Note: the PDK is modified. The flow below ran on ASAP7 with modified .lib files, in which the cells' delays, pin capacitances and power were randomly rescaled. The results are therefore not those of the original ASAP7. The other PDK files (.lef, .gds, wire RC) are unchanged.

<file path="src/rtl/game_pkg.sv">
// Shared button geometry and identifiers for the button press controller.
package game_pkg;

  localparam int unsigned BTN_W = 20;
  localparam int unsigned BTN_H = 10;

  localparam logic [9:0] PURPLE1_X = 10'd172;
  localparam logic [9:0] PURPLE1_Y = 10'd241;
  localparam logic [9:0] PURPLE2_X = 10'd520;
  localparam logic [9:0] PURPLE2_Y = 10'd178;
  localparam logic [9:0] YELLOW_X  = 10'd142;
  localparam logic [9:0] YELLOW_Y  = 10'd322;

  typedef enum logic [1:0] {
    PURPLE1,
    PURPLE2,
    YELLOW
  } button_id_t;

  function automatic logic [9:0] btn_x(button_id_t id);
    logic [9:0] x;
    case (id)
      PURPLE1: x = PURPLE1_X;
      PURPLE2: x = PURPLE2_X;
      default: x = YELLOW_X;
    endcase
    return x;
  endfunction

  function automatic logic [9:0] btn_y(button_id_t id);
    logic [9:0] y;
    case (id)
      PURPLE1: y = PURPLE1_Y;
      PURPLE2: y = PURPLE2_Y;
      default: y = YELLOW_Y;
    endcase
    return y;
  endfunction

endpackage

</file>
<file path="src/rtl/button_detect.sv">
// Overlap test and per-frame hit filter for one button; the yellow button latches.
// Define BUTTON_DEBOUNCE_EN to require two agreeing frame edges before the hit changes.
module button_detect
  import game_pkg::*;
#(
  parameter int unsigned PLAYER_W = 20,
  parameter int unsigned PLAYER_H = 30,
  parameter button_id_t  BTN_ID   = PURPLE1
) (
  input  logic       clk_i,
  input  logic       rst_i,
  input  logic       frame_edge_i,
  input  logic [9:0] p1_x_i,
  input  logic [9:0] p1_y_i,
  input  logic [9:0] p2_x_i,
  input  logic [9:0] p2_y_i,
  output logic       hit_o
);

  localparam logic [10:0] BxLo   = {1'b0, btn_x(BTN_ID)};
  localparam logic [10:0] ByLo   = {1'b0, btn_y(BTN_ID)};
  localparam logic [10:0] BxHi   = BxLo + 11'(BTN_W);
  localparam logic [10:0] ByHi   = ByLo + 11'(BTN_H);
  localparam bit          Sticky = (BTN_ID == YELLOW);

  // 11-bit sums so a sprite near the 10-bit edge cannot wrap into a button.
  function automatic logic overlap(logic [9:0] x, logic [9:0] y);
    logic [10:0] xl, xh, yl, yh;
    xl = {1'b0, x};
    yl = {1'b0, y};
    xh = xl + 11'(PLAYER_W);
    yh = yl + 11'(PLAYER_H);
    return (xl < BxHi) && (BxLo < xh) && (yl < ByHi) && (ByLo < yh);
  endfunction

  logic raw;
  logic filt;
  logic hit_q, hit_d;

  assign raw = overlap(p1_x_i, p1_y_i) | overlap(p2_x_i, p2_y_i);

`ifdef BUTTON_DEBOUNCE_EN
  logic raw_q;

  always_ff @(posedge clk_i) begin
    if (rst_i) begin
      raw_q <= 1'b0;
    end else if (frame_edge_i) begin
      raw_q <= raw;
    end
  end

  assign filt = (raw == raw_q) ? raw : hit_q;
`else
  assign filt = raw;
`endif

  always_comb begin
    hit_d = hit_q;
    if (frame_edge_i) begin
      hit_d = Sticky ? (hit_q | filt) : filt;
    end
  end

  always_ff @(posedge clk_i) begin
    if (rst_i) begin
      hit_q <= 1'b0;
    end else begin
      hit_q <= hit_d;
    end
  end

  assign hit_o = hit_q;

endmodule

</file>
<file path="src/rtl/button_press_ctrl.sv">
// Button press controller: per-frame button sampling and platform offset ramps.
// Optional BUTTON_DEBOUNCE_EN adds a two-frame hit filter inside button_detect.
module button_press_ctrl
  import game_pkg::*;
#(
  parameter int unsigned PLAYER_W     = 20,
  parameter int unsigned PLAYER_H     = 30,
  parameter int unsigned PLATFORM_MAX = 40
) (
  input  logic       Clk,
  input  logic       Reset,
  input  logic       frame_clk,
  input  logic [9:0] p1_x,
  input  logic [9:0] p1_y,
  input  logic [9:0] p2_x,
  input  logic [9:0] p2_y,
  output logic       is_button_purple_push1,
  output logic       is_button_purple_push2,
  output logic       is_button_push,
  output logic [5:0] purple_offset,
  output logic [5:0] yellow_offset
);

  localparam logic [5:0] OffMax = 6'(PLATFORM_MAX);

  logic       frame_q;
  logic       frame_edge;
  logic       purple1_q, purple2_q, yellow_q;
  logic [5:0] purple_off_q, purple_off_d;
  logic [5:0] yellow_off_q, yellow_off_d;

  assign frame_edge = frame_clk & ~frame_q;

  button_detect #(
    .PLAYER_W(PLAYER_W),
    .PLAYER_H(PLAYER_H),
    .BTN_ID  (PURPLE1)
  ) u_purple1 (
    .clk_i       (Clk),
    .rst_i       (Reset),
    .frame_edge_i(frame_edge),
    .p1_x_i      (p1_x),
    .p1_y_i      (p1_y),
    .p2_x_i      (p2_x),
    .p2_y_i      (p2_y),
    .hit_o       (purple1_q)
  );

  button_detect #(
    .PLAYER_W(PLAYER_W),
    .PLAYER_H(PLAYER_H),
    .BTN_ID  (PURPLE2)
  ) u_purple2 (
    .clk_i       (Clk),
    .rst_i       (Reset),
    .frame_edge_i(frame_edge),
    .p1_x_i      (p1_x),
    .p1_y_i      (p1_y),
    .p2_x_i      (p2_x),
    .p2_y_i      (p2_y),
    .hit_o       (purple2_q)
  );

  button_detect #(
    .PLAYER_W(PLAYER_W),
    .PLAYER_H(PLAYER_H),
    .BTN_ID  (YELLOW)
  ) u_yellow (
    .clk_i       (Clk),
    .rst_i       (Reset),
    .frame_edge_i(frame_edge),
    .p1_x_i      (p1_x),
    .p1_y_i      (p1_y),
    .p2_x_i      (p2_x),
    .p2_y_i      (p2_y),
    .hit_o       (yellow_q)
  );

  // Offsets read the push flops before this edge updates them: one frame of latency.
  always_comb begin
    purple_off_d = purple_off_q;
    yellow_off_d = yellow_off_q;
    if (frame_edge) begin
      if (purple1_q | purple2_q) begin
        if (purple_off_q < OffMax) purple_off_d = purple_off_q + 6'd1;
      end else if (purple_off_q != 6'd0) begin
        purple_off_d = purple_off_q - 6'd1;
      end
      if (yellow_q && (yellow_off_q < OffMax)) begin
        yellow_off_d = yellow_off_q + 6'd1;
      end
    end
  end

  always_ff @(posedge Clk) begin
    if (Reset) begin
      frame_q      <= 1'b0;
      purple_off_q <= 6'd0;
      yellow_off_q <= 6'd0;
    end else begin
      frame_q      <= frame_clk;
      purple_off_q <= purple_off_d;
      yellow_off_q <= yellow_off_d;
    end
  end

  assign is_button_purple_push1 = purple1_q;
  assign is_button_purple_push2 = purple2_q;
  assign is_button_push         = yellow_q;
  assign purple_offset          = purple_off_q;
  assign yellow_offset          = yellow_off_q;

endmodule

</file>
<file path="config.mk">
export PLATFORM = asap7
export DESIGN_NAME = button_press_ctrl
export DESIGN_NICKNAME = d
export VERILOG_FILES = /design/src/rtl/game_pkg.sv /design/src/rtl/button_detect.sv /design/src/rtl/button_press_ctrl.sv
export SDC_FILE = /design/constraint.sdc
export NUM_CORES = 1
export LEC_CHECK = 0
export ABC_AREA = 1
export BC_NLDM_LIB_FILES = /design/modified/asap7sc7p5t_AO_RVT_FF_nldm_211120.lib /design/modified/asap7sc7p5t_INVBUF_RVT_FF_nldm_220122.lib /design/modified/asap7sc7p5t_OA_RVT_FF_nldm_211120.lib /design/modified/asap7sc7p5t_SIMPLE_RVT_FF_nldm_211120.lib /design/modified/asap7sc7p5t_SEQ_RVT_FF_nldm_220123.lib
export BUFFER_PORTS_ARGS = -buffer_cell BUFx2_ASAP7_75t_R
export CAP_MARGIN = 20
export CORE_ASPECT_RATIO = 1.1
export CORE_MARGIN = 2
export CORE_UTILIZATION = 60
export CORNER = BC
export CTS_CLUSTER_DIAMETER = 30
export DETAILED_ROUTE_END_ITERATION = 16
export HOLD_SLACK_MARGIN = 10.0
export PLACE_DENSITY = 0.9
export SYNTH_ARGS = -nofsm -noshare
export SYNTH_HDL_FRONTEND = slang
export SYNTH_HIERARCHICAL = 1
export SYNTH_MINIMUM_KEEP_SIZE = 0
export SYNTH_SLANG_ARGS = --single-unit
</file>
<file path="constraint.sdc">
# times in ps, capacitances in fF
create_clock -name Clk -period 620 [get_ports Clk]
set_input_delay 0 -clock Clk [delete_from_list [all_inputs] [get_ports Clk]]
set_output_delay 0 -clock Clk [all_outputs]
set_load 5 [all_outputs]
</file>
<file path="asap7_excerpts/config.mk">
# Excerpt of asap7/config.mk
# The design's config.mk overrides what is set with ?=.
export DONT_USE_CELLS          = *x1p*_ASAP7* *xp*_ASAP7*
export DONT_USE_CELLS          += SDF* ICG*
export IO_PLACER_H             ?= M4
export IO_PLACER_V             ?= M5
export PLACE_DENSITY ?= 0.60
export MIN_ROUTING_LAYER       ?= M2
export MIN_CLK_ROUTING_LAYER   ?= M4
export MAX_ROUTING_LAYER       ?= M7
</file>
<file path="asap7_excerpts/tech.lef">
# Excerpt of asap7/lef/asap7_tech_1x_201209.lef
LAYER M1
  TYPE ROUTING ;
  DIRECTION VERTICAL ;
  PITCH 0.036 ;
  WIDTH 0.018 ;
END M1
LAYER M2
  TYPE ROUTING ;
  DIRECTION HORIZONTAL ;
  WIDTH 0.018 ;
  PITCH 0.045 0.036 ;
END M2
LAYER M3
  TYPE ROUTING ;
  DIRECTION VERTICAL ;
  PITCH 0.036 ;
  WIDTH 0.018 ;
END M3
LAYER M4
  TYPE ROUTING ;
  DIRECTION HORIZONTAL ;
  PITCH 0.048 ;
  WIDTH 0.024 ;
END M4
LAYER M5
  TYPE ROUTING ;
  DIRECTION VERTICAL ;
  PITCH 0.048 ;
  WIDTH 0.024 ;
END M5
LAYER M6
  TYPE ROUTING ;
  DIRECTION HORIZONTAL ;
  PITCH 0.064 ;
  WIDTH 0.032 ;
END M6
LAYER M7
  TYPE ROUTING ;
  DIRECTION VERTICAL ;
  PITCH 0.064 ;
  WIDTH 0.032 ;
  TYPE ROUTING ;
  DIRECTION VERTICAL ;
END M7
# Excerpt of asap7/lef/asap7sc7p5t_28_R_1x_220121a.lef
SITE asap7sc7p5t
  CLASS CORE ;
  SIZE 0.054 BY 0.270 ;
END asap7sc7p5t
</file>
<file path="asap7_excerpts/setRC.tcl">
# Excerpt of asap7/setRC.tcl
# Resistance in kohm and capacitance in fF, per um of wire. Final timing uses extracted values instead.
set_layer_rc -layer M2 -resistance 4.62311E-02 -capacitance 1.84542E-01
set_layer_rc -layer M3 -resistance 3.63251E-02 -capacitance 1.53955E-01
set_layer_rc -layer M4 -resistance 2.03083E-02 -capacitance 1.89434E-01
set_layer_rc -layer M5 -resistance 1.93005E-02 -capacitance 1.71593E-01
set_layer_rc -layer M6 -resistance 1.18619E-02 -capacitance 1.76146E-01
set_layer_rc -layer M7 -resistance 1.25311E-02 -capacitance 1.47030E-01
set_wire_rc -signal -resistance 3.23151E-02 -capacitance 1.73323E-01
set_wire_rc -clock -resistance 5.13971E-02 -capacitance 1.44549E-01
</file>
<file path="asap7_excerpts/modified/cells.lib">
/* modified .lib: these are not the original PDK's values */
/* An excerpt, not the whole library; the values are the modified ones that the flow read. It holds,
   for a selection of cell families, the type with the most total area after synthesis of run 1. It
   also covers part of the worst setup path after synthesis of run 1. Delay tables are given for
   some arcs of that path, cut to the rows and columns near its slews and loads. Where several
   tables fit an arc's edges, the slowest sets its delay; tables that set no delay on this path are
   left out. The other tables are samples, cut to their first index points. All files have the units
   and conditions of the first. Other cells, attributes and tables are omitted. */
/* /design/modified/asap7sc7p5t_AO_RVT_FF_nldm_211120.lib (modified) */
library (asap7sc7p5t_AO_RVT_FF_nldm_211120) {
  delay_model : table_lookup;
  capacitive_load_unit (1,ff);
  leakage_power_unit : "1pW";
  time_unit : "1ps";
  voltage_unit : "1V";
  input_threshold_pct_fall : 50;
  input_threshold_pct_rise : 50;
  nom_voltage : 0.77;
  output_threshold_pct_fall : 50;
  output_threshold_pct_rise : 50;
  slew_lower_threshold_pct_fall : 10;
  slew_lower_threshold_pct_rise : 10;
  slew_upper_threshold_pct_fall : 90;
  slew_upper_threshold_pct_rise : 90;
  lu_table_template (delay_template_7x7_x1) {
    variable_1 : input_net_transition;
    variable_2 : total_output_net_capacitance;
  }
  cell (AOI21x1_ASAP7_75t_R) {
    area : 0.11664;
    leakage_power () {
      value : 82.4085;
    }
    pin (Y) {
      direction : output;
      function : "(!A1 * !B) + (!A2 * !B)";
      timing () {
        related_pin : "A2";
        timing_sense : negative_unate;
        timing_type : combinational;
        cell_rise (delay_template_7x7_x1) {
          index_1 ("20, 40");
          index_2 ("1.44, 2.88");
          values ( \
            "14.2969, 18.7744", \
            "17.728, 22.9382" \
          );
        }
      }
    }
    pin (A1) {
      direction : input;
      capacitance : 1.33897;
    }
    pin (A2) {
      direction : input;
      capacitance : 1.17695;
    }
    pin (B) {
      direction : input;
      capacitance : 1.34095;
    }
  }
}
/* /design/modified/asap7sc7p5t_INVBUF_RVT_FF_nldm_220122.lib (modified) */
library (asap7sc7p5t_INVBUF_RVT_FF_nldm_211120) {
  lu_table_template (delay_template_7x7_x1) {
    variable_1 : input_net_transition;
    variable_2 : total_output_net_capacitance;
  }
  cell (BUFx12f_ASAP7_75t_R) {
    area : 0.26244;
    pin (Y) {
      direction : output;
      function : "A";
      timing () {
        related_pin : "A";
        timing_sense : positive_unate;
        timing_type : combinational;
        cell_fall (delay_template_7x7_x1) {
          index_1 ("10, 20, 40");
          index_2 ("11.52, 23.04");
          values ( \
            "28.0854, 33.3715", \
            "33.5275, 38.8449", \
            "41.5373, 47.0308" \
          );
        }
      }
    }
    pin (A) {
      direction : input;
      capacitance : 2.41963;
    }
  }
  cell (BUFx6f_ASAP7_75t_R) {
    area : 0.1458;
    leakage_power () {
      value : 211.353;
    }
    pin (Y) {
      direction : output;
      function : "A";
    }
    pin (A) {
      direction : input;
      capacitance : 1.23984;
    }
  }
  cell (INVx1_ASAP7_75t_R) {
    area : 0.04374;
    leakage_power () {
      value : 28.3761;
    }
    pin (Y) {
      direction : output;
      function : "!A";
      timing () {
        related_pin : "A";
        timing_sense : negative_unate;
        timing_type : combinational;
        cell_rise (delay_template_7x7_x1) {
          index_1 ("20, 40, 80");
          index_2 ("2.88, 5.76, 11.52");
          values ( \
            "29.416, 43.3306, 70.8424", \
            "39.2365, 56.0137, 83.9617", \
            "52.8156, 75.402, 109.239" \
          );
        }
      }
    }
    pin (A) {
      direction : input;
      capacitance : 0.786273;
    }
  }
}
/* /design/modified/asap7sc7p5t_OA_RVT_FF_nldm_211120.lib (modified) */
library (asap7sc7p5t_OA_RVT_FF_nldm_211120) {
  lu_table_template (delay_template_7x7_x1) {
    variable_1 : input_net_transition;
    variable_2 : total_output_net_capacitance;
  }
  cell (OAI21x1_ASAP7_75t_R) {
    area : 0.11664;
    leakage_power () {
      value : 99.8163;
    }
    pin (Y) {
      direction : output;
      function : "(!A1 * !A2) + (!B)";
      timing () {
        related_pin : "A1";
        timing_sense : negative_unate;
        timing_type : combinational;
        cell_rise (delay_template_7x7_x1) {
          index_1 ("5, 10, 20");
          index_2 ("0.72, 1.44, 2.88");
          values ( \
            "14.3333, 17.9353, 24.9044", \
            "17.1635, 20.709, 27.6994", \
            "21.8868, 26.2721, 33.7601" \
          );
        }
      }
    }
    pin (A1) {
      direction : input;
      capacitance : 1.16486;
    }
    pin (A2) {
      direction : input;
      capacitance : 1.01418;
    }
    pin (B) {
      direction : input;
      capacitance : 1.29616;
    }
  }
}
/* /design/modified/asap7sc7p5t_SIMPLE_RVT_FF_nldm_211120.lib (modified) */
library (asap7sc7p5t_SIMPLE_RVT_FF_nldm_250407) {
  lu_table_template (delay_template_7x7) {
    variable_1 : input_net_transition;
    variable_2 : total_output_net_capacitance;
  }
  power_lut_template (power_template_7x7) {
    variable_1 : input_transition_time;
    variable_2 : total_output_net_capacitance;
  }
  cell (AND2x2_ASAP7_75t_R) {
    area : 0.08748;
    cell_leakage_power : 53.0059;
    leakage_power () {
      value : 53.0059;
    }
    pin (Y) {
      direction : output;
      function : "(A * B)";
      timing () {
        related_pin : "A";
        timing_sense : positive_unate;
        timing_type : combinational;
        cell_rise (delay_template_7x7) {
          index_1 ("5, 10");
          index_2 ("1.44, 2.88, 5.76");
          values ( \
            "18.4713, 21.6342, 27.0901", \
            "19.7043, 22.8641, 28.3128" \
          );
        }
      }
    }
    pin (A) {
      direction : input;
      capacitance : 0.769117;
    }
    pin (B) {
      direction : input;
      capacitance : 0.784735;
    }
  }
  cell (FAx1_ASAP7_75t_R) {
    area : 0.20412;
    cell_leakage_power : 82.8951;
    leakage_power () {
      value : 82.8951;
    }
    pin (CON) {
      direction : output;
      function : "(!A * !B) + (!A * !CI) + (!B * !CI)";
      timing () {
        related_pin : "CI";
        timing_sense : negative_unate;
        timing_type : combinational;
        when : "(!A * B)";
        cell_rise (delay_template_7x7) {
          index_1 ("10, 20, 40");
          index_2 ("0.72, 1.44, 2.88");
          values ( \
            "18.7743, 23.6974, 33.3057", \
            "22.6572, 27.5583, 37.1766", \
            "29.0274, 34.9872, 45.1774" \
          );
        }
      }
    }
    pin (SN) {
      direction : output;
      function : "(A * B * !CI) + (A * !B * CI) + (!A * B * CI) + (!A * !B * !CI)";
    }
    pin (A) {
      direction : input;
      capacitance : 2.4315;
    }
    pin (B) {
      direction : input;
      capacitance : 2.66796;
    }
    pin (CI) {
      direction : input;
      capacitance : 1.96504;
    }
  }
  cell (NAND2x1_ASAP7_75t_R) {
    area : 0.08748;
    cell_leakage_power : 78.8646;
    leakage_power () {
      value : 78.8646;
    }
    pin (Y) {
      direction : output;
      function : "(!A) + (!B)";
      timing () {
        related_pin : "A";
        timing_sense : negative_unate;
        timing_type : combinational;
        cell_rise (delay_template_7x7) {
          index_1 ("5, 10");
          index_2 ("0.72, 1.44");
          values ( \
            "8.14269, 10.2451", \
            "9.86368, 11.9786" \
          );
        }
      }
      internal_power () {
        related_pin : "B";
        rise_power (power_template_7x7) {
          index_1 ("5, 10");
          index_2 ("0.72, 1.44");
          values ( \
            "0.157985, 0.172729", \
            "0.144092, 0.156883" \
          );
        }
      }
    }
    pin (A) {
      direction : input;
      capacitance : 1.31636;
    }
    pin (B) {
      direction : input;
      capacitance : 1.31827;
    }
  }
  cell (NOR2x1_ASAP7_75t_R) {
    area : 0.08748;
    cell_leakage_power : 32.5698;
    leakage_power () {
      value : 32.5698;
    }
    pin (Y) {
      direction : output;
      function : "(!A * !B)";
      internal_power () {
        related_pin : "B";
        rise_power (power_template_7x7) {
          index_1 ("5, 10, 20");
          index_2 ("0.72, 1.44");
          values ( \
            "0.407944, 0.417372", \
            "0.397462, 0.40528", \
            "0.39561, 0.399577" \
          );
        }
      }
    }
    pin (A) {
      direction : input;
      capacitance : 1.1766;
    }
    pin (B) {
      direction : input;
      capacitance : 1.19253;
    }
  }
  cell (NOR2x2_ASAP7_75t_R) {
    area : 0.1458;
    pin (Y) {
      direction : output;
      function : "(!A * !B)";
      timing () {
        related_pin : "A";
        timing_sense : negative_unate;
        timing_type : combinational;
        cell_fall (delay_template_7x7) {
          index_1 ("40, 80, 160");
          index_2 ("1.44, 2.88, 5.76, 11.52");
          values ( \
            "16.3952, 20.0021, 25.9744, 35.6888", \
            "21.3446, 26.0035, 33.8623, 46.6017", \
            "28.1663, 34.1426, 44.3744, 61.2301" \
          );
        }
      }
    }
    pin (A) {
      direction : input;
      capacitance : 2.27697;
    }
    pin (B) {
      direction : input;
      capacitance : 2.40471;
    }
  }
  cell (OR2x2_ASAP7_75t_R) {
    area : 0.08748;
    cell_leakage_power : 58.7395;
    leakage_power () {
      value : 58.7395;
    }
    pin (Y) {
      direction : output;
      function : "(A) + (B)";
      timing () {
        related_pin : "A";
        timing_sense : positive_unate;
        timing_type : combinational;
        cell_rise (delay_template_7x7) {
          index_1 ("5, 10");
          index_2 ("1.44, 2.88");
          values ( \
            "19.8543, 23.1282", \
            "22.0237, 25.2891" \
          );
        }
      }
    }
    pin (A) {
      direction : input;
      capacitance : 0.757837;
    }
    pin (B) {
      direction : input;
      capacitance : 0.755095;
    }
  }
  cell (XOR2x1_ASAP7_75t_R) {
    area : 0.17496;
    pin (Y) {
      direction : output;
      function : "(A * !B) + (!A * B)";
      timing () {
        related_pin : "A";
        timing_sense : positive_unate;
        timing_type : combinational;
        when : "!B";
        cell_rise (delay_template_7x7) {
          index_1 ("10, 20");
          index_2 ("0.72, 1.44");
          values ( \
            "13.9, 15.9053", \
            "16.2419, 18.246" \
          );
        }
      }
    }
    pin (A) {
      direction : input;
      capacitance : 1.58142;
    }
    pin (B) {
      direction : input;
      capacitance : 1.57814;
    }
  }
  cell (XOR2x2_ASAP7_75t_R) {
    area : 0.16038;
    cell_leakage_power : 129.33;
    leakage_power () {
      value : 129.33;
    }
    pin (Y) {
      direction : output;
      function : "(A * !B) + (!A * B)";
    }
    pin (A) {
      direction : input;
      capacitance : 0.926118;
    }
    pin (B) {
      direction : input;
      capacitance : 1.00602;
    }
  }
}
/* /design/modified/asap7sc7p5t_SEQ_RVT_FF_nldm_220123.lib (modified) */
library (asap7sc7p5t_SEQ_RVT_FF_nldm_220123) {
  lu_table_template (delay_template_7x7) {
    variable_1 : input_net_transition;
    variable_2 : total_output_net_capacitance;
  }
  power_lut_template (passive_power_template_7x1) {
    variable_1 : input_transition_time;
  }
  cell (DFFHQNx1_ASAP7_75t_R) {
    area : 0.2916;
    leakage_power () {
      value : 87.4048;
    }
    pin (QN) {
      direction : output;
      function : "IQN";
      timing () {
        related_pin : "CLK";
        timing_sense : non_unate;
        timing_type : rising_edge;
        cell_fall (delay_template_7x7) {
          index_1 ("5, 10, 20");
          index_2 ("1.44, 2.88");
          values ( \
            "49.3888, 57.3604", \
            "51.4976, 59.4711", \
            "55.2457, 63.2108" \
          );
        }
      }
    }
    pin (CLK) {
      direction : input;
      capacitance : 0.50113;
      internal_power () {
        when : "(!D * !QN)";
        fall_power (passive_power_template_7x1) {
          index_1 ("5, 10");
          values ( \
            "0.576651, 0.571996" \
          );
        }
      }
    }
    pin (D) {
      direction : input;
      capacitance : 0.596496;
    }
    ff (IQN,IQNN) {
      clocked_on : "CLK";
      next_state : "!D";
    }
  }
}
</file>
Results with the modified .lib:
# After elaboration in Yosys (flattened, before gate mapping)
# Cells that the tools add are included.
# Widths: inputs -> output; s select.
# word_totals
in_bits,43
register_bits,16
out_inout_bits,15
# op_classes
mux,3
n_reduce_logical,23
bitwise,7
n_eq_ne,1
order_cmp,26
addsub,7
# ops
cell,count
$lt 8x11->1 const A,8
$lt 10x8->1 const B,8
$add 10x5->11 const B,4
$lt 10x11->1 const A,2
$lt 9x11->1 const A,2
$lt 10x10->1 const B,2
$lt 10x9->1 const B,2
$logic_and 1x1->1,19
$mux 6,3
$add 6x1->6 const B,2
$lt 6x6->1 const B,2
$reduce_bool 6->1,1
$sub 6x1->6 const B,1
$or 1x1->1,5
$reduce_and 3->1,1
$ne 2x1->1 const B,1
$reduce_and 2->1,1
$reduce_bool 2->1,1
$and 1x1->1,1
$not 1->1,1

# Longest topological paths before layout
# Gate-level depths: netlist of run 1.
# logic_depth
ltp_word,7
mapped_depth,9
ltp_nobuf,9

# Hierarchy
# The synthesis of run 1 kept the hierarchy.
# by_module_without_submodules
mod,seq_area_each_um2,cells_per_inst,area_each_um2,instances
button_press_ctrl,3.791,113,14.653,1
button_detect at u_purple2,0.292,67,6.124,1
button_detect at u_yellow,0.292,60,5.555,1
button_detect at u_purple1,0.292,54,5.103,1

# Least setup slack after synthesis of run 1
# No wires, ideal clock.
# synth_path
kind,reg-to-reg
start,register u_purple1.hit_q (netlist: u_purple1/hit_o)
end,register purple_off_q[4] (netlist: purple_offset[4])
slack_ps,324.1
period_less_slack_ps,295.9
t_arrival_ps,280.3
setup_ps,15.6
stages_incl_launch_ff,9
path_cell_list,DFFHQNx1 > INVx1 > NOR2x2 > BUFx12f > FAx1 > NOR2x1 > AOI21x1 > XOR2x1 > AOI21x1
# synth_via
elab_chain_len,3
# synth_lines
element,line,text
start: declaration,button_detect.sv:38,"logic hit_q, hit_d;"
start signal: assignment,button_detect.sv:69,hit_q <= hit_d;
$or 1x1->1 (*),button_press_ctrl.sv:84,if (purple1_q | purple2_q) begin
$ne 2x1->1 (no line) or $reduce_bool 2->1 (tied branches),--,
$reduce_and 3->1 (no line),--,
end signal: assignment,button_press_ctrl.sv:102,purple_off_q <= purple_off_d;
end: declaration,button_press_ctrl.sv:29,"logic [5:0] purple_off_q, purple_off_d;"
# Every way passes the cells marked *; elsewhere a longest branch is shown, timed or not.
# A chain may end at the register's enable or synchronous reset.

# Worst setup path in the final report of run 1
# Same ends and word-level chain as after synthesis.

# Use of the excerpt's cells after synthesis of run 1
# synth_cell_usage
cell,count,total_area_um2
NAND2x1,70,6.124
DFFHQNx1,16,4.666
NOR2x1,46,4.024
AOI21x1,27,3.149
INVx1,38,1.662
XOR2x2,9,1.443
AND2x2,13,1.137
NOR2x2,7,1.021
OAI21x1,7,0.816
BUFx6f,2,0.292
BUFx12f,1,0.262
FAx1,1,0.204
XOR2x1,1,0.175
OR2x2,1,0.087
types not in the excerpt (16),55,6.371
total,294,31.434

# Cell delays on the worst setup path before layout of run 1
# No wires, ideal clock.
# synth_launch
kind,reg-to-reg
launch_clock_arrival_ps,0.0
# synth_path_arcs
cell,arc,edge_in_out,in_slew_ps,output_load_fF,cell_delay_ps
DFFHQNx1,CLK to QN,rise to fall,0.0,1.47,47.5
INVx1,A to Y,fall to rise,24.1,9.40,63.4
NOR2x2,A to Y,rise to fall,107.2,3.61,31.0
BUFx12f,A to Y,fall to fall,36.7,13.26,41.1
FAx1,CI to CON,fall to rise,20.1,2.14,32.3
NOR2x1,A to Y,rise to fall,65.8,1.18,22.4
AOI21x1,A2 to Y,fall to rise,25.3,1.58,15.7
XOR2x1,A to Y,rise to rise,19.4,1.32,17.8
AOI21x1,A1 to Y,rise to fall,15.0,0.59,9.3
# synth_path_end
t_arrival_ps,280.3
required_ps,604.4
slack_ps,324.1

Results with the modified .lib:
==> results of run 1 <==
==> Yosys cell counts, types with 2 or more instances <==
library cell	count
INVx3	3
AO21x1	21
AOI21x1	27
AND2x2	13
NOR2x1	46
OAI21x1	7
XOR2x2	9
AO21x2	2
NOR3x1	3
NAND3x1	8
BUFx6f	2
DFFHQNx1	16
INVx4	3
INVx2	3
INVx1	38
NAND2x2	3
NAND3x2	2
NOR2x2	7
NAND2x1	70
==> critical path: cells and delay by family (launching register included) <==
kind | cells | cell delay [ps]
buffers and inverters | 1 | 44
DFF | 1 | 61
xor gates and xnor gates | 1 | 10
adders and majority gates | 1 | 49
and+or+nand+nor | 2 | 71
AOI/OAI and AO/OA | 2 | 25
==> flip-flops by register name, summed over array words and instances, names as in the netlist <==
name and cells:
frame_q 1, purple_offset 6, u_purple1/hit_o 1, u_purple2/hit_o 1
u_yellow/hit_o 1, yellow_offset 6
==> power by group through the flow <==
stage | Clock [µW] | Combinational, µW | Sequential, µW
global route | 23.8 | 100 | 42.1
finish | 22.7 | 95.8 | 41.7
CTS | 22.6 | 96.2 | 41.7
floorplan | 0 | 77.6 | 39.2
global placement | 0 | 92.6 | 42.8
detailed placement | 0 | 93.9 | 42.9
==> worst paths after layout <==
check	depth (start not counted)	end	slack [ps]	from
setup reg to reg	7	purple_offset[4]$_SDFFE_PP0P_	348	u_purple1/hit_o$_SDFFE_PP0P_
setup / recovery	7	purple_offset[4]$_SDFFE_PP0P_	348	u_purple1/hit_o$_SDFFE_PP0P_
hold / removal	5	u_purple2/hit_o$_SDFFE_PP0P_	15	p1_x[9]
hold reg to reg	1	u_yellow/hit_o$_SDFFE_PP0P_	53	u_yellow/hit_o$_SDFFE_PP0P_
==> what timing repair did <==
action	CTS	global route
gates resized for setup	0	0
endpoints found under the hold margin	16	0
hold buffers	20	0
==> cell type report <==
class | count | area [µm²] | share of cell area (%)
Tap cell | 54 | 1.575 | 4.108
Sequential cell | 16 | 4.666 | 12.17
Clock buffer | 4 | 0.3353 | 0.8749
Multi-Input combinational cell | 225 | 23.58 | 61.51
Inverter | 49 | 2.566 | 6.695
Timing Repair Buffer | 77 | 5.613 | 14.64
==> layout by cell type, fill, tap and decap left out <==
master	instances
BUFx2	80
NAND2x1	70
NOR2x1	46
INVx1	38
AOI21x1	27
AO21x1	21
DFFHQNx1	16
AND2x2	13
XOR2x2	9
NAND3x1	8
NOR2x2	7
OAI21x1	7
INVx2	3
INVx3	3
NAND2x2	3
INVx4	3
NOR3x1	3
NAND3x2	2
AO21x2	2
INVx5	1
INVx8	1
XOR2x1	1
AND2x4	1
AOI211x1	1
XNOR2x2	1
FAx1	1
BUFx4f	1
AND3x1	1
OR2x2	1
==> through the flow <==
stage,total power (µW),hold slack (ps),instances,worst slack [ps]
3_3_place_gp,135.4,31.90,401,352.6
2_1_floorplan,116.8,-8.196,294,324.1
4_1_cts,160.5,15.49,425,348.1
5_1_grt,165.9,17.39,425,336.2
3_5_place_dp,136.8,31.95,401,346.7
6_report,160.1,15.09,425,348.0
==> kinds of logic after synthesis <==
logic type / Yosys count
XOR/XNOR: 11
AND/OR/NAND/NOR: 155
buffers and inverters: 53
AO/OA/AOI/OAI: 58
flip-flops: 16
adder cells (fa/ha/maj): 1
==> metal layers <==
layer / routed length (µm) / vias to the layer above
M4: 45 / 35
M7: 0 / -
M2: 204 / 1188
M5: 29 / 2
M1: - / 1049
M6: 0 / 0
M3: 315 / 101
==> results.sh, run 1 <==
export IMPL_status="finished, final reports clean"
export IMPL_grt_pass1_vias=2406
export IMPL_crit_path_frequent_cell="AOI21x1"
export IMPL_worstPathMaxFanout=11
export IMPL_final_area_um2=38.33
export IMPL_setup_viol=0
export IMPL_synthFlopType="DFFHQNx1"
export IMPL_ctsLongestPathBuffers=2
export IMPL_clock_sinks=16
export IMPL_synth_simple_area_share_pct=49.03
export IMPL_fin_tns_setup_ps=0
export IMPL_drt_pass1_iter_count=3
export IMPL_use_m3_pct=13.57
export IMPL_top_usage_layer="M3"
export IMPL_overflow=0
export IMPL_relSlewSlack_pct=67.41
export IMPL_ys_types=30
export IMPL_m2_usage_pct=10.40
export IMPL_htree_levels=1
export IMPL_clk_pin_slew_worst_paths_ps=37
export IMPL_fmax_mhz=3676
export IMPL_synth_seq_cells=16
export IMPL_irDropWorstVdd_mv=1.090
export IMPL_root_buffer="BUFx2"
export IMPL_place_congestion=0.5732
export IMPL_postSynthCellCount=294
export IMPL_wirelength_um=595
export IMPL_floorplan_initialDensity_pct=63.37
export IMPL_hold_viol_final=0
export IMPL_num_antenna_cells=0
export IMPL_drive_gt1_share_pct=35.31
export IMPL_synthXorXnorAreaFrac_pct=5.659
export IMPL_dp_hpwl_um=517
export IMPL_synth_top_area_share_pct=19.48
export IMPL_start_kind="flop"
export IMPL_via_per_inst=5.588
export IMPL_die_w_um=10.90
export IMPL_p_leak_uw=0.02012
export IMPL_crit_chain="INVx1, NOR2x2, FAx1, NOR2x1, AOI21x1, XOR2x1, AOI21x1"
export IMPL_crit_path_max_incr_delay_ps=61
export IMPL_coreArea_um2=49.60
export IMPL_vias=2375
export IMPL_drtIter0Drc=16
export IMPL_drcViolationCount=0
export IMPL_power_frac_comb_pct=59.8
export IMPL_nFillCells=283
export IMPL_yosys_top_cells_area="NAND2x1, DFFHQNx1, NOR2x1, AOI21x1, AO21x1"
export IMPL_pwr_share_seq_pct=26.0
export IMPL_ios=58
export IMPL_final_min_clock_period_ps=272.0
export IMPL_synth_comb_area_leader="simple AND/OR/NAND/NOR gates"
export IMPL_pwr_density_cell_nw_per_um2=4178
export IMPL_port_buffers=57
export IMPL_track_usage_pct=5.767
export IMPL_post_route_period_util_pct=43.88
export IMPL_syn_mean_instance_area_um2=0.1069
export IMPL_hp_class="primary input to flop"
export IMPL_worst_pin_slew_ps=104.3
export IMPL_sw_frac_of_total_pct=49.65
export IMPL_wire_per_inst_um=1.400
export IMPL_synthesis_area_um2=31.43
export IMPL_grt_pass1_wl_mm=1.012
export IMPL_path_class="flop to flop"
export IMPL_maxSlewViolCount=0
export IMPL_fin_util_pct=77.28
export IMPL_crit_required_ps=670
export IMPL_synth_seq_area_share_pct=14.84
export IMPL_cts_buffers=3
export IMPL_fin_nets=416
export IMPL_clk_latency_ps=61
export IMPL_power_share_clock_pct=14.2
export IMPL_synth_adder_area_share_pct=0.6494
export IMPL_area_growth_synth_to_final_pct=21.94
export IMPL_synthArstFlopShare_pct=0
export IMPL_grt_max_degree=13
export IMPL_synth_compound_gate_area_share_pct=19.67
export IMPL_rows=27
export IMPL_dpl_cell_area_um2=36.54
export IMPL_dieArea_um2=126.4
export IMPL_cts_tree="built"
export IMPL_switchingPower_uw=79.51
export IMPL_yosys_warnings=35
export IMPL_synth_net_count=338
export IMPL_end_kind="flop"
export IMPL_die_y_um=11.59
export IMPL_cp_slowest_cell="DFFHQNx1"
export IMPL_antenna_left=0
export IMPL_synth_top_area_cell="NAND2x1"
export IMPL_m4_usage_pct=1.683
export IMPL_arrival_ps=322
export IMPL_fin_worst_skew_ps=4.198
export IMPL_cts_setup_buffers=0
export IMPL_intPower_uw=80.60
export IMPL_drv_cap=0
export IMPL_grt_setup_unrepaired="false"
(Power assumes the default switching activity.)
==> run 2, diff against run 1 <==
- CORE_UTILIZATION: 60 -> 50
- PLACE_DENSITY: 0.9 -> 0.81
- clock period: 620 -> 220 ps (I/O delays scaled with it)
Results with the modified .lib:
==> run 2 against run 1 <==
Against the previous run: the run now ends with negative setup slack unresolved; maximum frequency rose by 14%; clock power rose to 2.9 times the previous value; worst hold slack got worse by 7.0 ps; critical endpoint is now purple_offset[3]$_SDFFE_PP0P_; largest power group unchanged; non-clock buffer count is 29 higher; worst setup slack worse by 370 ps.
==> results.sh, run 2 (synthesized netlist as in run 1, its figures left out) <==
export IMPL_floorplan_initialDensity_pct=51.70
export IMPL_wirelength_um=630
export IMPL_irDropWorstVdd_mv=3.345
export IMPL_dpl_cell_count=422
export IMPL_fin_worst_skew_ps=2.244
export IMPL_num_antenna_cells=0
export IMPL_grt_max_degree=13
export IMPL_setup_worst_path_end="purple_offset[3]$_SDFFE_PP0P_"
export IMPL_rrSetupSlack_ps=-18
export IMPL_fmax_mhz=4205
export IMPL_drt_pass1_iter_count=3
export IMPL_cp_startpoint="u_purple1/hit_o$_SDFFE_PP0P_"
export IMPL_place_congestion=0.5347
export IMPL_path_class="flop to flop"
export IMPL_vias=2506
export IMPL_r2r_start="u_purple1/hit_o$_SDFFE_PP0P_"
export IMPL_rows=30
export IMPL_grt_pass1_wl_mm=1.041
export IMPL_coreArea_um2=60.80
export IMPL_final_cell_mix="BUFx2, NAND2x1, NOR2x1, INVx1, AOI21x1"
export IMPL_drtIter0Drc=27
export IMPL_cp_slowest_cell="DFFHQNx1"
export IMPL_final_min_clock_period_ps=237.8
export IMPL_area_growth_synth_to_final_pct=34.19
export IMPL_cts_buffers=3
export IMPL_overflow=0
export IMPL_hp_class="primary input to flop"
export IMPL_setup_viol=10
export IMPL_final_area_um2=42.18
export IMPL_dpl_cell_area_um2=38.16
export IMPL_die_w_um=11.56
export IMPL_clk_pin_slew_worst_paths_ps=41
export IMPL_drv_cap=0
export IMPL_stdcell_count=461
export IMPL_end_kind="flop"
export IMPL_ctsLongestPathBuffers=2
export IMPL_crit_family="flip-flops"
export IMPL_cts_tree="built"
export IMPL_crit_path_max_incr_delay_ps=70
export IMPL_htree_levels=1
export IMPL_layout_commonest_cell="BUFx2"
export IMPL_ios=58
export IMPL_worst_pin_slew_ps=66.89
export IMPL_reg2reg_depth=7
export IMPL_p_leak_uw=0.02392
export IMPL_clock_sinks=16
export IMPL_path_depth=7
export IMPL_status="finished, violations left"
export IMPL_dp_hpwl_um=511.5
export IMPL_critical_path_buf_inv_count=2
export IMPL_die_y_um=12.32
export IMPL_maxSlewViolCount=0
export IMPL_drcViolationCount=0
export IMPL_start_kind="flop"
export IMPL_track_usage_pct=5.306
export IMPL_antenna_left=0
export IMPL_p_total_uw=506.4
export IMPL_crit_path_frequent_cell="AOI21x1"
export IMPL_root_buffer="BUFx2"
export IMPL_r2r_end="purple_offset[3]$_SDFFE_PP0P_"
export IMPL_grt_setup_unrepaired="true"
export IMPL_fin_nets=446
export IMPL_dieArea_um2=142.3
export IMPL_nFillCells=345
export IMPL_hold_viol_final=0
export IMPL_post_route_period_util_pct=108.1
export IMPL_arrival_ps=288
export IMPL_port_buffers=57
export IMPL_wire_per_inst_um=1.367
export IMPL_clk_latency_ps=61
export IMPL_preCtsSetupSlack_ps=-22.49
export IMPL_pwr_density_cell_nw_per_um2=12010
export IMPL_crit_chain="INVx3, BUFx6f, OAI21x1, AND2x2, AOI21x1, XOR2x2, AOI21x1"
export IMPL_via_per_inst=5.436
export IMPL_worstPathMaxFanout=3
export IMPL_crit_required_ps=270
export IMPL_grt_pass1_vias=2507
export IMPL_violations="negative setup slack"
export IMPL_drive_gt1_share_pct=42.64
export IMPL_relSlewSlack_pct=79.10
export IMPL_setup_ws_ps=-17.82
-- run 2: cell count changes in the layout (fill, tap and decap cells not counted), moves of 3 or more --
cell	previous run	this run
BUFx2	80	75
BUFx6f	0	12
BUFx3	0	19
INVx2	3	9
INVx1	38	30
DFFHQNx1	16	13
BUFx4f	1	4
DFFHQNx2	0	3
-- run 2: per-layer routing --
metal / GRT usage (%) / wire length (µm) / vias up
M7: 0 / 0 / -
M6: 0 / 0 / 0
M5: 2.364 / 42 / 0
M4: 2.161 / 53 / 32
M3: 10.86 / 293 / 99
M2: 10.44 / 241 / 1265
M1: - / - / 1110
-- run 2: cell type report --
| cell class | instances | area (µm²) | area share (%) |
|---|---|---|---|
| clock buffers | 4 | 0.3353 | 0.7950 |
| inverters | 49 | 2.712 | 6.429 |
| multi-input cells | 226 | 23.66 | 56.10 |
| flip-flops and latches | 16 | 4.709 | 11.16 |
| well taps | 60 | 1.750 | 4.148 |
| repair buffers | 106 | 9.010 | 21.36 |
-- run 2: worst min-delay path by stage --
| stage | end | from | slack [ps] | cells after the start |
|---|---|---|---|---|
| floorplan | u_yellow/hit_o$_SDFFE_PP0P_ | Reset | -8 | 1 |
| global placement | frame_q$_SDFF_PP0_ | frame_clk | 32 | 3 |
| detailed placement | frame_q$_SDFF_PP0_ | frame_clk | 32 | 3 |
| CTS | u_purple2/hit_o$_SDFFE_PP0P_ | p2_y[8] | 10 | 8 |
| global route | u_purple2/hit_o$_SDFFE_PP0P_ | p2_y[8] | 11 | 8 |
| finish | u_purple2/hit_o$_SDFFE_PP0P_ | p2_y[8] | 8 | 8 |
-- run 2: through the flow --
| stage | utilization, % | hold slack, ps | setup TNS (ps) |
|---|---|---|---|
| after floorplan | - | -8.196 | -161.4 |
| after global placement | 62.76 | 31.84 | -76.06 |
| after detailed placement | 62.76 | 31.71 | -98.36 |
| after CTS | 68.25 | 10.29 | -122.0 |
| after global routing | 69.38 | 10.66 | -197.2 |
| final | 69.38 | 8.042 | -122.3 |
-- run 2: power breakdown --
group	internal, µW	switching [µW]
sequential	98.8	13.7
combinational	140	188
clock	28.4	37.8
-- run 2: tightest hold or removal path: stages --
cell and delay [ps]:
BUFx2 24, NOR2x1 13, NAND2x1 8, NOR2x1 8
NAND2x1 8, NOR2x1 9, AOI21x1 11, AOI21x1 9
-- run 2: repair_timing --
| action | in CTS | in global routing |
|---|---|---|
| setup endpoints to repair | 15 | 15 |
| gates resized for setup | 21 | 11 |
| endpoints found under the hold margin | 16 | 0 |
| hold buffers | 22 | 0 |
| gates cloned | 1 | 0 |
| setup buffers | 8 | 4 |
| pin swaps | 7 | 1 |
==> run 3, diff against run 2 <==
- CORE_ASPECT_RATIO: 1.1 -> 0.9
- PLACE_DENSITY: 0.81 -> unset
- PLACE_DENSITY_LB_ADDON: unset -> 0.1
Results with the modified .lib:
==> run 3 against run 2 <==
Against the previous run: the run still ends with negative setup slack unresolved; total power down 6.0%; routed wire length is 6.0% lower; first-iteration DRC count increased to 2.7 times the previous value; sequential power grew 4%; worst hold slack better by 6.2 ps; cell count fell by 3.3%; maximum frequency decreased by 0.91%; non-clock buffer count fell by 9; critical endpoint is now purple_offset[0]$_SDFFE_PP0P_; largest cell class unchanged.
==> results.sh, run 3 (synthesized netlist as in run 1, its figures left out) <==
export IMPL_ios=58
export IMPL_place_congestion=0.5486
export IMPL_via_per_inst=5.502
export IMPL_grt_pass1_vias=2415
export IMPL_arrival_ps=289
export IMPL_rows=27
export IMPL_fin_nets=437
export IMPL_hp_class="primary input to flop"
export IMPL_htree_levels=1
export IMPL_drt_m2_wl_um=231
export IMPL_num_antenna_cells=0
export IMPL_port_buffers=57
export IMPL_drive_gt1_share_pct=41.07
export IMPL_cts_buffers=3
export IMPL_clk_latency_ps=62
export IMPL_irDropWorstVdd_mv=3.005
export IMPL_fmax_mhz=4166
export IMPL_wl_m4_um=54
export IMPL_drv_cap=0
export IMPL_wirelength_um=592
export IMPL_drcViolationCount=0
export IMPL_setup_ws_ps=-20.02
export IMPL_clk_pin_slew_worst_paths_ps=38
export IMPL_start_kind="flop"
export IMPL_die_w_um=12.36
export IMPL_grt_max_degree=13
export IMPL_root_buffer="BUFx2"
export IMPL_worst_pin_slew_ps=65.98
export IMPL_post_route_period_util_pct=109.1
export IMPL_clock_sinks=16
export IMPL_status="finished, violations left"
export IMPL_final_cell_mix="BUFx2, NAND2x1, NOR2x1, INVx1, AOI21x1"
export IMPL_path_class="flop to flop"
export IMPL_pwr_share_seq_pct=24.5
export IMPL_hold_viol_final=0
export IMPL_worstPathMaxFanout=8
export IMPL_overflow=0
export IMPL_pwr_density_cell_nw_per_um2=11690
export IMPL_grt_pass1_wl_mm=1.030
export IMPL_intPower_uw=245.6
export IMPL_power_share_clock_pct=13.7
export IMPL_die_y_um=11.52
export IMPL_floorplan_initialDensity_pct=52.19
export IMPL_maxSlewViolCount=0
export IMPL_antenna_left=0
export IMPL_dieArea_um2=142.4
export IMPL_ctsLongestPathBuffers=2
export IMPL_track_usage_pct=5.299
export IMPL_p_leak_uw=0.02250
export IMPL_fin_util_pct=67.59
export IMPL_layout_commonest_cell="BUFx2"
export IMPL_coreArea_um2=60.23
export IMPL_wire_per_inst_um=1.327
export IMPL_grt_setup_unrepaired="true"
export IMPL_sw_frac_of_total_pct=48.41
export IMPL_violations="negative setup slack"
export IMPL_crit_required_ps=269
export IMPL_setup_viol=9
export IMPL_power_frac_comb_pct=61.8
export IMPL_drtIter0Drc=72
export IMPL_final_min_clock_period_ps=240.0
export IMPL_vias=2454
export IMPL_cts_tree="built"
export IMPL_m3WireLength_um=261
export IMPL_relSlewSlack_pct=79.38
export IMPL_drt_pass1_iter_count=2
export IMPL_hold_ws_ps=14.26
export IMPL_rrSetupSlack_ps=-20
export IMPL_dp_hpwl_um=500.1
export IMPL_switchingPower_uw=230.4
export IMPL_fin_worst_skew_ps=4.048
export IMPL_area_growth_synth_to_final_pct=29.50
export IMPL_end_kind="flop"
-- run 3: layer usage --
layer / global-route usage, % / share of wire, %
M7: 0 / 0
M6: 0 / 0
M5: 2.808 / 7.4
M4: 2.114 / 9.1
M3: 9.743 / 44
M2: 11.32 / 39
-- run 3: through the flow --
step | power [µW] | std cells | area [µm²] | setup slack, ps | TNS [ps]
floorplan | 329.4 | 294 | 31.51 | -42.77 | -161.4
global placement | 390.8 | 411 | 37.49 | -17.76 | -83.10
detailed placement | 392.4 | 411 | 37.49 | -21.86 | -102.8
CTS | 473.1 | 444 | 40.33 | -19.88 | -129.8
global route | 493.6 | 446 | 40.71 | -28.97 | -194.9
finish | 476.1 | 446 | 40.71 | -20.02 | -114.9
-- run 3: area by class of cell --
cell class | instances | area, µm²
clock buffers | 4 | 0.3353
fillers | 369 | 19.52
inverters | 49 | 2.697
multi-input cells | 226 | 23.66
flip-flops and latches | 16 | 4.709
well taps | 54 | 1.575
repair buffers | 97 | 7.727
-- run 3: path summary, 6_finish.rpt --
check / startpoint / endpoint / cells after the start
max: u_purple2/hit_o$_SDFFE_PP0P_ / purple_offset[0]$_SDFFE_PP0P_ / 7
min: p1_y[5] / u_purple2/hit_o$_SDFFE_PP0P_ / 5
max reg2reg: u_purple2/hit_o$_SDFFE_PP0P_ / purple_offset[0]$_SDFFE_PP0P_ / 7
min reg2reg: u_yellow/hit_o$_SDFFE_PP0P_ / u_yellow/hit_o$_SDFFE_PP0P_ / 1
-- run 3: timing repair --
action | 4_1_cts | 5_1_grt
endpoints found under the setup margin | 13 | 15
endpoints found under the hold margin | 16 | 0
setup buffers | 4 | 3
gates cloned | 1 | 0
hold buffers | 24 | 0
pin swaps | 4 | 0
gates resized for setup | 14 | 10
-- run 3: critical path: stages (launching register included) --
cell and delay (ps):
DFFHQNx1 69, INVx3 29, NOR2x2 30, NOR2x1 17, AOI21x1 15, NAND2x2 25, INVx4 25, AOI21x1 13
-- run 3: power by group through the flow --
stage / Combinational [µW] / Clock, µW / Sequential, µW
finish: 294 / 65.5 / 116
global route: 307 / 69.2 / 117
CTS: 291 / 66.0 / 116
detailed placement: 272 / 0 / 120
global placement: 270 / 0 / 120
floorplan: 218 / 0 / 111
